**config.mk**
```make
export PLATFORM = ihp-sg13g2
export DESIGN_NAME = rv32im_lsu_align
export DESIGN_NICKNAME = d
export VERILOG_FILES = /design/src/rtl/rv32im_lsu_align.sv
export SDC_FILE = /design/constraint.sdc
export NUM_CORES = 1
export LEC_CHECK = 0
export ABC_AREA = 1
export CORE_UTILIZATION = 45
export CTS_BUF_LIST = sg13g2_buf_4 sg13g2_buf_8 sg13g2_buf_16
export CTS_CLUSTER_SIZE = 6
export DETAILED_ROUTE_END_ITERATION = 12
export DONT_BUFFER_PORTS = 1
export PLACE_DENSITY = 0.6
export SLEW_MARGIN = 10
export SYNTH_ARGS = -nofsm -noshare
export SYNTH_HDL_FRONTEND = slang
export SYNTH_SLANG_ARGS = --single-unit
```
**constraint.sdc**
```tcl
create_clock -name clk_i -period 2.6 [get_ports clk_i]
set_input_delay 0.26 -clock clk_i [delete_from_list [all_inputs] [get_ports clk_i]]
set_output_delay 0.26 -clock clk_i [all_outputs]
set_load 0.05 [all_outputs]
```
**src/rtl/rv32im_lsu_align.sv**
```systemverilog
// rv32im_lsu_align: load/store alignment front end for the non-pipelined
// Wishbone memory stage. It decodes one request by funct3, rejects illegal or
// misaligned accesses without a bus cycle, and replicates store data across
// byte lanes. It issues a one-cycle data-ready pulse and follows the stage's
// busy/err handshake. For loads it extracts and extends the addressed lane.
// Every request ends with a one-cycle done pulse.
module rv32im_lsu_align #(
  parameter int XLEN = 32
) (
  input  logic            clk_i,
  input  logic            clear_ni,
  input  logic            req_i,
  output logic            ready_o,
  input  logic            we_i,
  input  logic [2:0]      funct3_i,
  input  logic [XLEN-1:0] addr_i,
  input  logic [XLEN-1:0] wdata_i,
  output logic            done_o,
  output logic [XLEN-1:0] rdata_o,
  output logic            fault_o,
  output logic [1:0]      fault_cause_o,
  output logic [XLEN-1:0] fault_addr_o,
  output logic            mem_data_ready_o,
  output logic [XLEN-1:0] mem_data_o,
  output logic [XLEN-1:0] mem_addr_o,
  output logic [1:0]      mem_word_size_o,
  output logic            mem_write_o,
  input  logic            mem_busy_i,
  input  logic            mem_err_i,
  input  logic [XLEN-1:0] mem_data_i
);

  localparam logic [2:0] S_IDLE       = 3'd0;
  localparam logic [2:0] S_ISSUE      = 3'd1;
  localparam logic [2:0] S_WAIT_START = 3'd2;
  localparam logic [2:0] S_WAIT_END   = 3'd3;
  localparam logic [2:0] S_DONE       = 3'd4;

  localparam logic [1:0] CAUSE_NONE      = 2'b00;
  localparam logic [1:0] CAUSE_MISALIGN  = 2'b01;
  localparam logic [1:0] CAUSE_BUS_ERR   = 2'b10;
  localparam logic [1:0] CAUSE_ILLEGAL   = 2'b11;

  logic [2:0]      state_reg, state_next;
  logic            we_reg;
  logic [2:0]      funct3_reg;
  logic [XLEN-1:0] addr_reg;
  logic [XLEN-1:0] mem_data_reg;
  logic            err_reg;
  logic [XLEN-1:0] rdata_reg;
  logic            fault_reg;
  logic [1:0]      cause_reg;
  logic [XLEN-1:0] fault_addr_reg;

  // ---------------------------------------------------------------------------
  // Request decode (evaluated on the incoming request while idle)
  // ---------------------------------------------------------------------------
  logic accept;
  logic illegal_in;
  logic misaligned_in;

  assign accept = (state_reg == S_IDLE) && req_i;

  // Loads allow LB/LH/LW/LBU/LHU; stores allow only SB/SH/SW.
  assign illegal_in = we_i ? (funct3_i[2] || (funct3_i[1:0] == 2'b11))
                           : ((funct3_i == 3'b011) || (funct3_i[2:1] == 2'b11));

  assign misaligned_in = ((funct3_i[1:0] == 2'b01) && addr_i[0]) ||
                         ((funct3_i[1:0] == 2'b10) && (addr_i[1:0] != 2'b00));

  // ---------------------------------------------------------------------------
  // Store data replication: the memory stage's byte select picks the lane,
  // so the narrow value simply has to appear in every lane.
  // ---------------------------------------------------------------------------
  logic [XLEN-1:0] sb_rep;
  logic [XLEN-1:0] sh_rep;
  logic [XLEN-1:0] store_data;

  for (genvar gi = 0; gi < XLEN / 8; gi++) begin : g_sb_rep
    assign sb_rep[8*gi +: 8] = wdata_i[7:0];
  end

  for (genvar gi = 0; gi < XLEN / 16; gi++) begin : g_sh_rep
    assign sh_rep[16*gi +: 16] = wdata_i[15:0];
  end

  // Pick the replicated pattern matching the access size.
  always_comb begin
    store_data = wdata_i;
    case (funct3_i[1:0])
      2'b00:   store_data = sb_rep;
      2'b01:   store_data = sh_rep;
      default: store_data = wdata_i;
    endcase
  end

  // ---------------------------------------------------------------------------
  // Load extraction from the raw word returned by the memory stage
  // ---------------------------------------------------------------------------
  logic [7:0]      lane [XLEN/8];
  logic [7:0]      byte_sel;
  logic [15:0]     half_sel;
  logic            byte_sign;
  logic            half_sign;
  logic [XLEN-1:0] load_data;

  for (genvar gi = 0; gi < XLEN / 8; gi++) begin : g_lane
    assign lane[gi] = mem_data_i[8*gi +: 8];
  end

  assign byte_sel  = lane[addr_reg[1:0]];
  assign half_sel  = addr_reg[1] ? mem_data_i[31:16] : mem_data_i[15:0];
  assign byte_sign = ~funct3_reg[2] & byte_sel[7];
  assign half_sign = ~funct3_reg[2] & half_sel[15];

  // Sign- or zero-extend the selected lane according to funct3.
  always_comb begin
    load_data = mem_data_i;
    case (funct3_reg[1:0])
      2'b00:   load_data = {{(XLEN-8){byte_sign}}, byte_sel};
      2'b01:   load_data = {{(XLEN-16){half_sign}}, half_sel};
      default: load_data = mem_data_i;
    endcase
  end

  // A bus error counts only on the rising edge of the sticky err line.
  logic bus_err;
  assign bus_err = mem_err_i & ~err_reg;

  // ---------------------------------------------------------------------------
  // Control FSM
  // ---------------------------------------------------------------------------
  // Next-state logic for the request sequence.
  always_comb begin
    state_next = state_reg;
    case (state_reg)
      S_IDLE:       if (req_i) state_next = (illegal_in || misaligned_in) ? S_DONE : S_ISSUE;
      S_ISSUE:      state_next = S_WAIT_START;
      S_WAIT_START: if (mem_busy_i) state_next = S_WAIT_END;
      S_WAIT_END:   if (!mem_busy_i) state_next = S_DONE;
      S_DONE:       state_next = S_IDLE;
      default:      state_next = S_IDLE;
    endcase
  end

  // State register and sticky-error history.
  always_ff @(posedge clk_i or negedge clear_ni) begin
    if (!clear_ni) begin
      state_reg <= S_IDLE;
      err_reg   <= 1'b0;
    end else begin
      state_reg <= state_next;
      err_reg   <= mem_err_i;
    end
  end

  // Capture the request on acceptance; these drive the memory stage until done.
  always_ff @(posedge clk_i or negedge clear_ni) begin
    if (!clear_ni) begin
      we_reg       <= 1'b0;
      funct3_reg   <= 3'b000;
      addr_reg     <= '0;
      mem_data_reg <= '0;
    end else if (accept) begin
      we_reg       <= we_i;
      funct3_reg   <= funct3_i;
      addr_reg     <= addr_i;
      mem_data_reg <= we_i ? store_data : '0;
    end
  end

  // Result registers, written only on entry to DONE and held afterwards.
  always_ff @(posedge clk_i or negedge clear_ni) begin
    if (!clear_ni) begin
      rdata_reg      <= '0;
      fault_reg      <= 1'b0;
      cause_reg      <= CAUSE_NONE;
      fault_addr_reg <= '0;
    end else if (accept && (illegal_in || misaligned_in)) begin
      rdata_reg      <= '0;
      fault_reg      <= 1'b1;
      cause_reg      <= illegal_in ? CAUSE_ILLEGAL : CAUSE_MISALIGN;
      fault_addr_reg <= addr_i;
    end else if ((state_reg == S_WAIT_END) && !mem_busy_i) begin
      if (bus_err) begin
        rdata_reg      <= '0;
        fault_reg      <= 1'b1;
        cause_reg      <= CAUSE_BUS_ERR;
        fault_addr_reg <= addr_reg;
      end else begin
        rdata_reg      <= we_reg ? '0 : load_data;
        fault_reg      <= 1'b0;
        cause_reg      <= CAUSE_NONE;
        fault_addr_reg <= '0;
      end
    end
  end

  assign ready_o          = (state_reg == S_IDLE);
  assign done_o           = (state_reg == S_DONE);
  assign mem_data_ready_o = (state_reg == S_ISSUE);
  assign mem_addr_o       = addr_reg;
  assign mem_word_size_o  = funct3_reg[1:0];
  assign mem_write_o      = we_reg;
  assign mem_data_o       = mem_data_reg;
  assign rdata_o          = rdata_reg;
  assign fault_o          = fault_reg;
  assign fault_cause_o    = cause_reg;
  assign fault_addr_o     = fault_addr_reg;

endmodule

```
==> out/results.txt, run 1 <==
Worst slack, placed -> 0.892 ns
Total Power -> 10.3 mW
CTS Buf Count -> 49
Relative slew slack -> 68.5%
Syn avg cell area -> 14.9 um^2
Max-fanout violation count -> 1
Synthesis-stage register bit count -> 139
Largest family of logic cells by synthesized area -> simple AND/OR/NAND/NOR gates
Die area -> 41800 um^2
CTS Root Cell -> buf_8
First-pass DRT Iterations -> 5
RSZ-0062 raised after global routing -> no
Fraction of layout cells with a size suffix above 1 -> 9.51%
Setup CP Type -> flip-flop to flip-flop
Arr. time, crit path -> 1.89 ns
Post-CTS Resized -> 0
R2R Path Start -> state_reg[2]
N_diodes -> 0
R2R Setup Slk -> 0.97 ns
GRT Residual Overflow -> 0
GRT Overall Usage -> 9.79%
Via/cell ratio -> 6.20
CORE AREA -> 28100 um^2
# IOs -> 242
Initial detailed-routing violation count -> 421
Synthesized area -> 12900 um^2
Wire per inst -> 31.6 um
FP Rows -> 44
Yosys warnings -> 1
VDD IR max -> 0.00737 V
Failing checks -> fanout limit
Commonest cells after routing, fill and taps aside -> nand2_1 (216), dfrbpq_1 (139), nor2_1 (107), inv_1 (86), o21ai_1 (65)
Simple-gate area share of the yosys netlist -> 29.1%
Antenna-violating nets left -> 0
Vias -> 5996
Leakage -> 926 nW
Hold violation total from the final report -> 0
Startpoint Class -> flip-flop
H-tree levels -> 5
Die width -> 205 um
Tmin final -> 1.63 ns
XOR/XNOR Fraction of Synth Area -> 0%
Num Clock Sinks -> 139
Commonest non-fill, non-tap cell in the layout -> nand2_1
Die Y -> 205 um
Remaining DRCs -> 0
Fmax -> 612 MHz
Pwr/cell area -> 695 nW/um^2
Largest net degree at the start of global routing -> 140
Mux share of post-synthesis cell area -> 0.561%
R2R depth -> 10
CP peak stage delay -> 0.21 ns
Hpwl dp -> 23300 um
Final Max Slew Viols -> 0
Synth Instances -> 865
Tap cells -> 0
Final net count -> 1063
HP Class -> input port to async pin
Compound-Gate Fraction of Synth Area -> 8.80%
Clock slew at reported path FFs -> 0.03 ns
Worst-Margin Slew -> 0.791 ns
Initial Utilization -> 46.0%
Overall routed net length -> 30600 um
Global-route wire length before repair -> 45800 um
Delay-heaviest family, CP -> simple AND/OR/NAND/NOR gates
Critical-path cell list -> nor2_2, nand2_2, nor2_2, nand2_2, buf_1, buf_1, buf_1, nor2_1, nor2_1, nand2_1
Worst Path Required -> 2.86 ns
Tcrit/Tclk final -> 62.9%
Gpl congestion -> 0.583
Vias in the first global route -> 5999
Worst reg2reg endpoint -> fault_addr_o[27]
Buffers and inverters on the worst path -> 3
Worst skew pair latency -> 0.37 ns
Crit Path Max Fanout -> 8
Critical Path Slowest Stage Cell -> dfrbpq_1
Mapped Nets -> 970
Layout overhead on the synthesized area -> 14.5%
Worst setup margin -> 0.966 ns
Postcts setup bufs -> 0
Antenna violations before repair -> 0
Seq/Total Area, Yosys -> 52.7%
Status -> finished, violations left
Max Cap Viol -> 0
Setup TNS -> 0 ns
CP Capture Type -> flip-flop
Clock Skew -> 0.0117 ns
CTS tree -> built
Max clock buf depth -> 3
Top cell by count, worst path -> buf_1
Unique masters post-synth -> 27
Buffers on Ports -> 0
# setup viols final -> 0
-- repair_timing --
item | 4_1_cts | 5_1_grt
endpoints found under the setup margin | 0 | 0
hold endpoints to repair | 32 | 3
hold buffers | 32 | 3
-- layout make-up --
| cell class | instances | area [um^2] |
|---|---|---|
| repair buffers | 95 | 1010 |
| inverters | 80 | 455 |
| flip-flops and latches | 139 | 6810 |
| multi-input cells | 593 | 4970 |
| fillers | 1593 | 13300 |
| clock inverters | 11 | 59.9 |
| clock buffers | 49 | 1500 |
-- logic make-up after synthesis --
logic type             Yosys count
buffers and inverters          133
DFF                            139
and+or+nand+nor                468
muxes                            4
AOI/OAI and AO/OA              121
-- worst max path at each step --
| stage | slack (ns) | end | cells past startpoint | from |
|---|---|---|---|---|
| finish | 0.97 | fault_addr_o[27] | 10 | state_reg[2] |
| global route | 0.79 | fault_addr_o[27] | 10 | state_reg[2] |
| CTS | 0.95 | fault_addr_o[27] | 10 | state_reg[2] |
| detailed placement | 0.89 | fault_addr_o[29] | 10 | funct3_i[0] |
| global placement | 0.98 | fault_addr_o[24] | 10 | funct3_i[0] |
| floorplan | 1.40 | rdata_o[30] | 9 | mem_addr_o[0] |
-- Yosys cell counts, drive strengths merged --
library cell / count / area share [%]
a221oi: 4 / 0.45
nor2: 110 / 6.3
nor3: 4 / 0.45
mux2: 4 / 0.56
o21ai: 65 / 4.6
nor2b: 37 / 2.6
or2: 1 / 0.070
buf: 53 / 5.4
nand2b: 7 / 0.49
and2: 8 / 0.56
dfrbpq: 139 / 53
nand4: 6 / 0.51
inv: 80 / 3.5
a22oi: 8 / 0.67
a21o: 1 / 0.098
nand2: 248 / 15
nand3: 46 / 3.2
a21oi: 43 / 3.0
and3: 1 / 0.098
-- metrics by stage --
stage	hold slack [ns]	instance area, um^2	util, %	cells
CTS	0.00112	14800	52.5	964
global route	-0.0195	14800	52.7	967
global placement	0.295	12700	45.1	872
detailed placement	0.295	12700	45.1	872
floorplan	0.292	12900	-	865
finish	0.00659	14800	52.7	967
-- where the power goes --
group          total (mW)  switching [mW]  internal (mW)
sequential           6.01            1.88           4.13
clock                2.64           0.800           1.84
combinational        1.65            1.01          0.641
total                10.3            3.69           6.61
-- metal layers --
| metal | wire [um] | global-route usage (%) |
|---|---|---|
| Metal5 | 2 | 0 |
| Metal4 | 1250 | 0.543 |
| Metal3 | 14400 | 16.1 |
| Metal2 | 15000 | 23.4 |
Power figures use the tool's default switching activity.
==> run 2, diff against run 1 <==
Settings changed: PLACE_DENSITY 0.6 to 0.62.
Clock period 2.6 ns to 1.35 ns, I/O delays scaled along.
==> out/results.txt, run 2 (synthesized netlist as in run 1, its figures left out) <==
Status -> finished, violations left (unchanged)
Failing checks -> hold timing, fanout limit, setup timing (was fanout limit)
Setup CP Type -> input port to flip-flop (was flip-flop to flip-flop)
Max Cap Viol -> 0 (unchanged)
Tap cells -> 0 (unchanged)
Max clock buf depth -> 3 (unchanged)
CTS tree -> built (unchanged)
Die Y -> 205 um (unchanged)
Buffers and inverters on the worst path -> 5 (was 3)
Final core utilization -> 57.7% (was 52.7%)
Initial Utilization -> 46.0% (unchanged)
R2R Setup Slk -> 0.12 ns (was 0.97 ns)
Hold violation total from the final report -> 61 (was 0)
CTS Buf Count -> 49 (unchanged)
Max-fanout violation count -> 2 (was 1)
Die area -> 41800 um^2 (unchanged)
Finished Cell Area -> 16200 um^2 (was 14800 um^2)
Layout overhead on the synthesized area -> 25.4% (was 14.5%)
Fmax -> 733 MHz
Wire per inst -> 30.9 um (was 31.6 um)
CP Capture Type -> flip-flop (unchanged)
Pwr/cell area -> 1250 nW/um^2 (was 695 nW/um^2)
Grt peak-use layer -> Metal2 (unchanged)
First-pass DRT Iterations -> 5 (unchanged)
Placed inst area -> 12900 um^2 (was 12700 um^2)
Critical-path cell list -> dlygate4sd3_1, buf_1, buf_4, buf_2, nand2_1, nand2_1, a21oi_1, dlygate4sd3_1, o21ai_1 (was nor2_2, nand2_2, nor2_2, nand2_2, buf_1, buf_1, buf_1, nor2_1, nor2_1, nand2_1)
Tcrit/Tclk final -> 101%
Leakage -> 872 nW (was 926 nW)
GR Metal4 Demand/Resource -> 0.0639% (was 0.543%)
Via/cell ratio -> 5.93 (was 6.20)
Worst Path Required -> 1.59 ns (was 2.86 ns)
Arr. time, crit path -> 1.60 ns (was 1.89 ns)
Fraction of layout cells with a size suffix above 1 -> 11.4% (was 9.51%)
Commonest non-fill, non-tap cell in the layout -> nand2_1 (unchanged)
CTS Root Cell -> buf_8 (unchanged)
Global-route wire length before repair -> 48200 um (was 45800 um)
Remaining DRCs -> 0 (unchanged)
Commonest cells after routing, fill and taps aside -> nand2_1 (216), dfrbpq_1 (138), nor2_1 (106), dlygate4sd3_1 (98), inv_1 (86) (was nand2_1 (216), dfrbpq_1 (139), nor2_1 (107), inv_1 (86), o21ai_1 (65))
Overall routed net length -> 32700 um (was 30600 um)
GRT Overall Usage -> 10.3% (was 9.79%)
GRT Residual Overflow -> 0 (unchanged)
Antenna-violating nets left -> 0 (unchanged)
Worst skew pair latency -> 0.37 ns (about the same)
FP Rows -> 44 (unchanged)
Relative slew slack -> 84.7% (was 68.5%)
HP Class -> input port to async pin (unchanged)
# IOs -> 242 (unchanged)
Total Power -> 20.2 mW (was 10.3 mW)
Final net count -> 1154 (was 1063)
# setup viols final -> 1 (was 0)
Critical Path Slowest Stage Cell -> dlygate4sd3_1 (was dfrbpq_1)
Hpwl dp -> 22900 um (was 23300 um)
RSZ-0062 raised after global routing -> yes (was no)
N_diodes -> 0 (unchanged)
Clock slew at reported path FFs -> 0.02 ns (was 0.03 ns)
Buffers on Ports -> 0 (unchanged)
Vias in the first global route -> 6435 (was 5999)
Hold WS -> -0.0967 ns (was 0.00659 ns)
Vias -> 6279 (was 5996)
Tmin final -> 1.36 ns
Die width -> 205 um (unchanged)
Crit Path Max Fanout -> 8 (unchanged)
Worst-Margin Slew -> 0.384 ns (was 0.791 ns)
H-tree levels -> 5 (unchanged)
Worst setup margin -> -0.0134 ns (was 0.966 ns)
Final Max Slew Viols -> 0 (unchanged)
Gpl congestion -> 0.568 (was 0.583)
Metal3 global-route usage -> 17.1% (was 16.1%)
Num Clock Sinks -> 139 (unchanged)
Cells after DPL -> 895 (was 872)
Clock Skew -> 0.00682 ns (was 0.0117 ns)
Initial detailed-routing violation count -> 278 (was 421)
Delay-heaviest family, CP -> buffers and inverters (was simple AND/OR/NAND/NOR gates)
Non-Filler Instances -> 1058 (was 967)
CORE AREA -> 28100 um^2 (unchanged)
CP peak stage delay -> 0.40 ns (was 0.21 ns)
Largest net degree at the start of global routing -> 140 (unchanged)
Startpoint Class -> input port (was flip-flop)
Metal2 usage -> 24.9% (was 23.4%)
VDD IR max -> 0.0202 V (was 0.00737 V)
Antenna violations before repair -> 0 (unchanged)
==> run 2: cell count changes in the layout (fill, tap and decap cells not counted) <==
cell | previous run | this run
dfrbpq_1 | 139 | 138
buf_16 | 16 | 17
buf_2 | 0 | 17
nor2_2 | 3 | 4
dfrbpq_2 | 0 | 1
nor2b_1 | 37 | 36
buf_4 | 0 | 4
nor2b_2 | 0 | 1
buf_8 | 33 | 37
dlygate4sd3_1 | 35 | 98
buf_1 | 60 | 62
nor2_1 | 107 | 106
==> run 2: report_power, final <==
| part | internal [mW] | switching, mW | total, mW |
|---|---|---|---|
| sequential | 7.96 | 3.50 | 11.5 |
| combinational | 1.51 | 2.19 | 3.70 |
| clock | 3.53 | 1.52 | 5.05 |
==> run 2: per-stage QoR <==
stage	setup slack (ns)	setup TNS, ns	hold WS [ns]
2_1_floorplan	0.149	0	0.167
3_3_place_gp	0.0862	0	0.169
3_5_place_dp	0.0508	0	0.169
4_1_cts	0.000614	0	-0.0909
5_1_grt	-0.0515	-0.0515	0.00252
6_report	-0.0134	-0.0134	-0.0967
==> run 2: final timing paths <==
path | endpoint | cells past startpoint | from
worst min-delay path | mem_addr_o[1] | 0 | clear_ni
worst max register to register | mem_data_o[24] | 9 | state_reg[2]
worst max-delay path | mem_data_o[30] | 9 | funct3_i[1]
worst min register to register | state_reg[0] | 2 | state_reg[0]
min in group clk_i | mem_data_o[19] | 4 | funct3_i[1]
max in group asynchronous | mem_data_o[17] | 1 | clear_ni
==> run 2: metal layers <==
metal / part of all wire (%) / wire [um] / up-vias
Metal4: 3.0 / 972 / 2
Metal1: - / - / 3223
Metal2: 50 / 16500 / 2903
Metal5: 0.046 / 15 / -
Metal3: 47 / 15300 / 151
==> run 2: cell type report <==
type	count	area, um^2
fill	1478	11900
sequential	139	6810
multi-input combinational	593	4980
timing repair buffer	186	2400
clock buffer	49	1500
inverter	80	455
clock inverter	11	59.9
==> run 2: timing repair <==
action,in CTS,in global routing
hold buffers,95,4
endpoints found under the hold margin,193,5
setup endpoints to repair,0,66
resized for setup,0,10
setup buffers,0,1
==> run 3, diff against run 2 <==
Settings changed: CELL_PAD_IN_SITES_DETAIL_PLACEMENT set to 1, CELL_PAD_IN_SITES_GLOBAL_PLACEMENT set to 2, CORE_UTILIZATION 45 to 38, PLACE_DENSITY 0.62 to 0.79, SETUP_SLACK_MARGIN set to 0.5.
Clock period 1.35 ns to 1.3 ns, I/O delays scaled along.
==> out/results.txt, run 3 (synthesized netlist as in run 1, its figures left out) <==
Vias in the first global route -> 7167 (was 6435)
Tcrit/Tclk final -> 92.8%
Crit Path Max Fanout -> 3 (was 8)
Pwr/cell area -> 1250 nW/um^2 (about the same)
Max clock buf depth -> 3 (unchanged)
VDD IR max -> 0.0392 V (was 0.0202 V)
FP Rows -> 48 (was 44)
Status -> finished, violations left (unchanged)
Failing checks -> hold timing, fanout limit (was hold timing, fanout limit, setup timing)
Relative slew slack -> 83.9% (was 84.7%)
Fmax -> 829 MHz
Overall routed net length -> 41700 um (was 32700 um)
Vias -> 7089 (was 6279)
Hpwl dp -> 24800 um (was 22900 um)
RSZ-0062 raised after global routing -> yes (unchanged)
Clock slew at reported path FFs -> 0.03 ns (was 0.02 ns)
GRT Residual Overflow -> 0 (unchanged)
Max Cap Viol -> 0 (unchanged)
Die width -> 219 um (was 205 um)
Num Clock Sinks -> 139 (unchanged)
GRT Overall Usage -> 10.7% (was 10.3%)
CTS Root Cell -> buf_8 (unchanged)
Via/cell ratio -> 6.12 (was 5.93)
Remaining DRCs -> 0 (unchanged)
Buffers on Ports -> 0 (unchanged)
Gpl congestion -> 0.581 (was 0.568)
Startpoint Class -> flip-flop (was input port)
Layout overhead on the synthesized area -> 54.3% (was 25.4%)
Commonest non-fill, non-tap cell in the layout -> nand2_1 (unchanged)
Initial Utilization -> 38.8% (was 46.0%)
CTS tree -> built (unchanged)
Max-fanout violation count -> 1 (was 2)
Worst skew pair latency -> 0.38 ns (was 0.37 ns)
Worst Path Required -> 1.54 ns (was 1.59 ns)
# setup viols final -> 0 (was 1)
Fraction of layout cells with a size suffix above 1 -> 42.6% (was 11.4%)
Final core utilization -> 59.8% (was 57.7%)
Hold violation total from the final report -> 73 (was 61)
Initial detailed-routing violation count -> 472 (was 278)
Cells after DPL -> 903 (was 895)
HP Class -> input port to async pin (unchanged)
Hold WS -> -0.103 ns (was -0.0967 ns)
Non-Filler Instances -> 1158 (was 1058)
N_diodes -> 0 (unchanged)
Metal2 WL -> 22200 um (was 16500 um)
First-pass DRT Iterations -> 4 (was 5)
H-tree levels -> 5 (unchanged)
Worst-Margin Slew -> 0.404 ns (was 0.384 ns)
Finished Cell Area -> 19900 um^2 (was 16200 um^2)
Commonest cells after routing, fill and taps aside -> nand2_1 (163), dfrbpq_2 (135), dlygate4sd3_1 (99), nand2_2 (85), inv_1 (83) (was nand2_1 (216), dfrbpq_1 (138), nor2_1 (106), dlygate4sd3_1 (98), inv_1 (86))
Antenna violations before repair -> 0 (unchanged)
# IOs -> 242 (unchanged)
Fillers -> 2029 (was 1478)
Metal4 WL post-DR -> 1830 um (was 972 um)
Antenna-violating nets left -> 0 (unchanged)
CTS Buf Count -> 49 (unchanged)
Placed inst area -> 13100 um^2 (was 12900 um^2)
Clock Skew -> 0.0182 ns (was 0.00682 ns)
Final net count -> 1252 (was 1154)
Tap cells -> 0 (unchanged)
Final Max Slew Viols -> 0 (unchanged)
Die Y -> 219 um (was 205 um)
Die area -> 48200 um^2 (was 41800 um^2)
CP Capture Type -> flip-flop (unchanged)
Tmin final -> 1.21 ns
Arr. time, crit path -> 1.45 ns (was 1.60 ns)
Leakage -> 951 nW (was 872 nW)
Setup TNS -> 0 ns (was -0.0134 ns)
R2R Setup Slk -> 0.09 ns (was 0.12 ns)
CORE AREA -> 33400 um^2 (was 28100 um^2)
DR WL Metal3 -> 17700 um (was 15300 um)
Largest net degree at the start of global routing -> 113 (was 140)
Wire per inst -> 36.0 um (was 30.9 um)
Global-route wire length before repair -> 57600 um (was 48200 um)
Setup CP Type -> flip-flop to flip-flop (was input port to flip-flop)
-- run 3: cell count changes in the layout (fill, tap and decap cells not counted), sizes merged --
cell,before,now
buf,137,234
inv,91,93
dlygate4sd3,98,99
-- run 3: final cells by class --
cell class / instances / area, um^2 / area share (%)
Multi-Input combinational cell: 593 / 5550 / 27.8
Clock inverter: 13 / 70.8 / 0.355
Timing Repair Buffer: 284 / 5230 / 26.2
Clock buffer: 49 / 1500 / 7.54
Inverter: 80 / 541 / 2.71
Sequential cell: 139 / 7050 / 35.4
-- run 3: where the power goes --
group          switching [mW]  total [mW]  internal (mW)
clock                    1.67        5.35           3.68
combinational            3.30        7.15           3.85
sequential               3.77        12.4           8.62
-- run 3: critical path, stage by stage (launching register included) --
cell	delay, ns
dfrbpq_2	0.20
inv_4	0.04
nor3_2	0.04
buf_1	0.07
buf_1	0.07
buf_1	0.07
buf_1	0.07
buf_1	0.07
buf_1	0.07
o21ai_1	0.13
nand2_2	0.12
o21ai_1	0.12
-- run 3: repair_timing --
item | 4_1_cts | 5_1_grt
cloned | 0 | 0
setup buffers | 55 | 32
pin swaps | 32 | 32
hold buffers | 96 | 3
hold endpoints to repair | 150 | 5
endpoints found under the setup margin | 275 | 283
resized for setup | 360 | 138
-- run 3: final timing paths --
check	startpoint	to	cells after the start
setup / recovery	state_reg[1]	state_reg[1]	11
hold reg to reg	mem_addr_o[0]	fault_addr_o[0]	2
min in group clk_i	wdata_i[1]	mem_data_o[17]	2
setup reg to reg	state_reg[1]	state_reg[1]	11
hold / removal	clear_ni	fault_addr_o[4]	0
max in group asynchronous	clear_ni	mem_data_o[13]	4
-- run 3: per-stage QoR --
step           setup slack, ns  hold WS [ns]  power [mW]
2_1_floorplan            0.212         0.162        14.7
3_3_place_gp            0.0198         0.165        15.7
3_5_place_dp           0.00423         0.165        15.7
4_1_cts                  0.145     0.0000764        23.6
5_1_grt                 0.0157       -0.0234        25.9
6_report                0.0941        -0.103        24.9
-- run 3: layer usage --
metal	up-vias	global-route usage, %	part of all wire, %
Metal5	-	0	0
Metal4	0	0.0639	4.4
Metal3	237	16.4	42
Metal2	3430	27.6	53
Metal1	3422	-	-
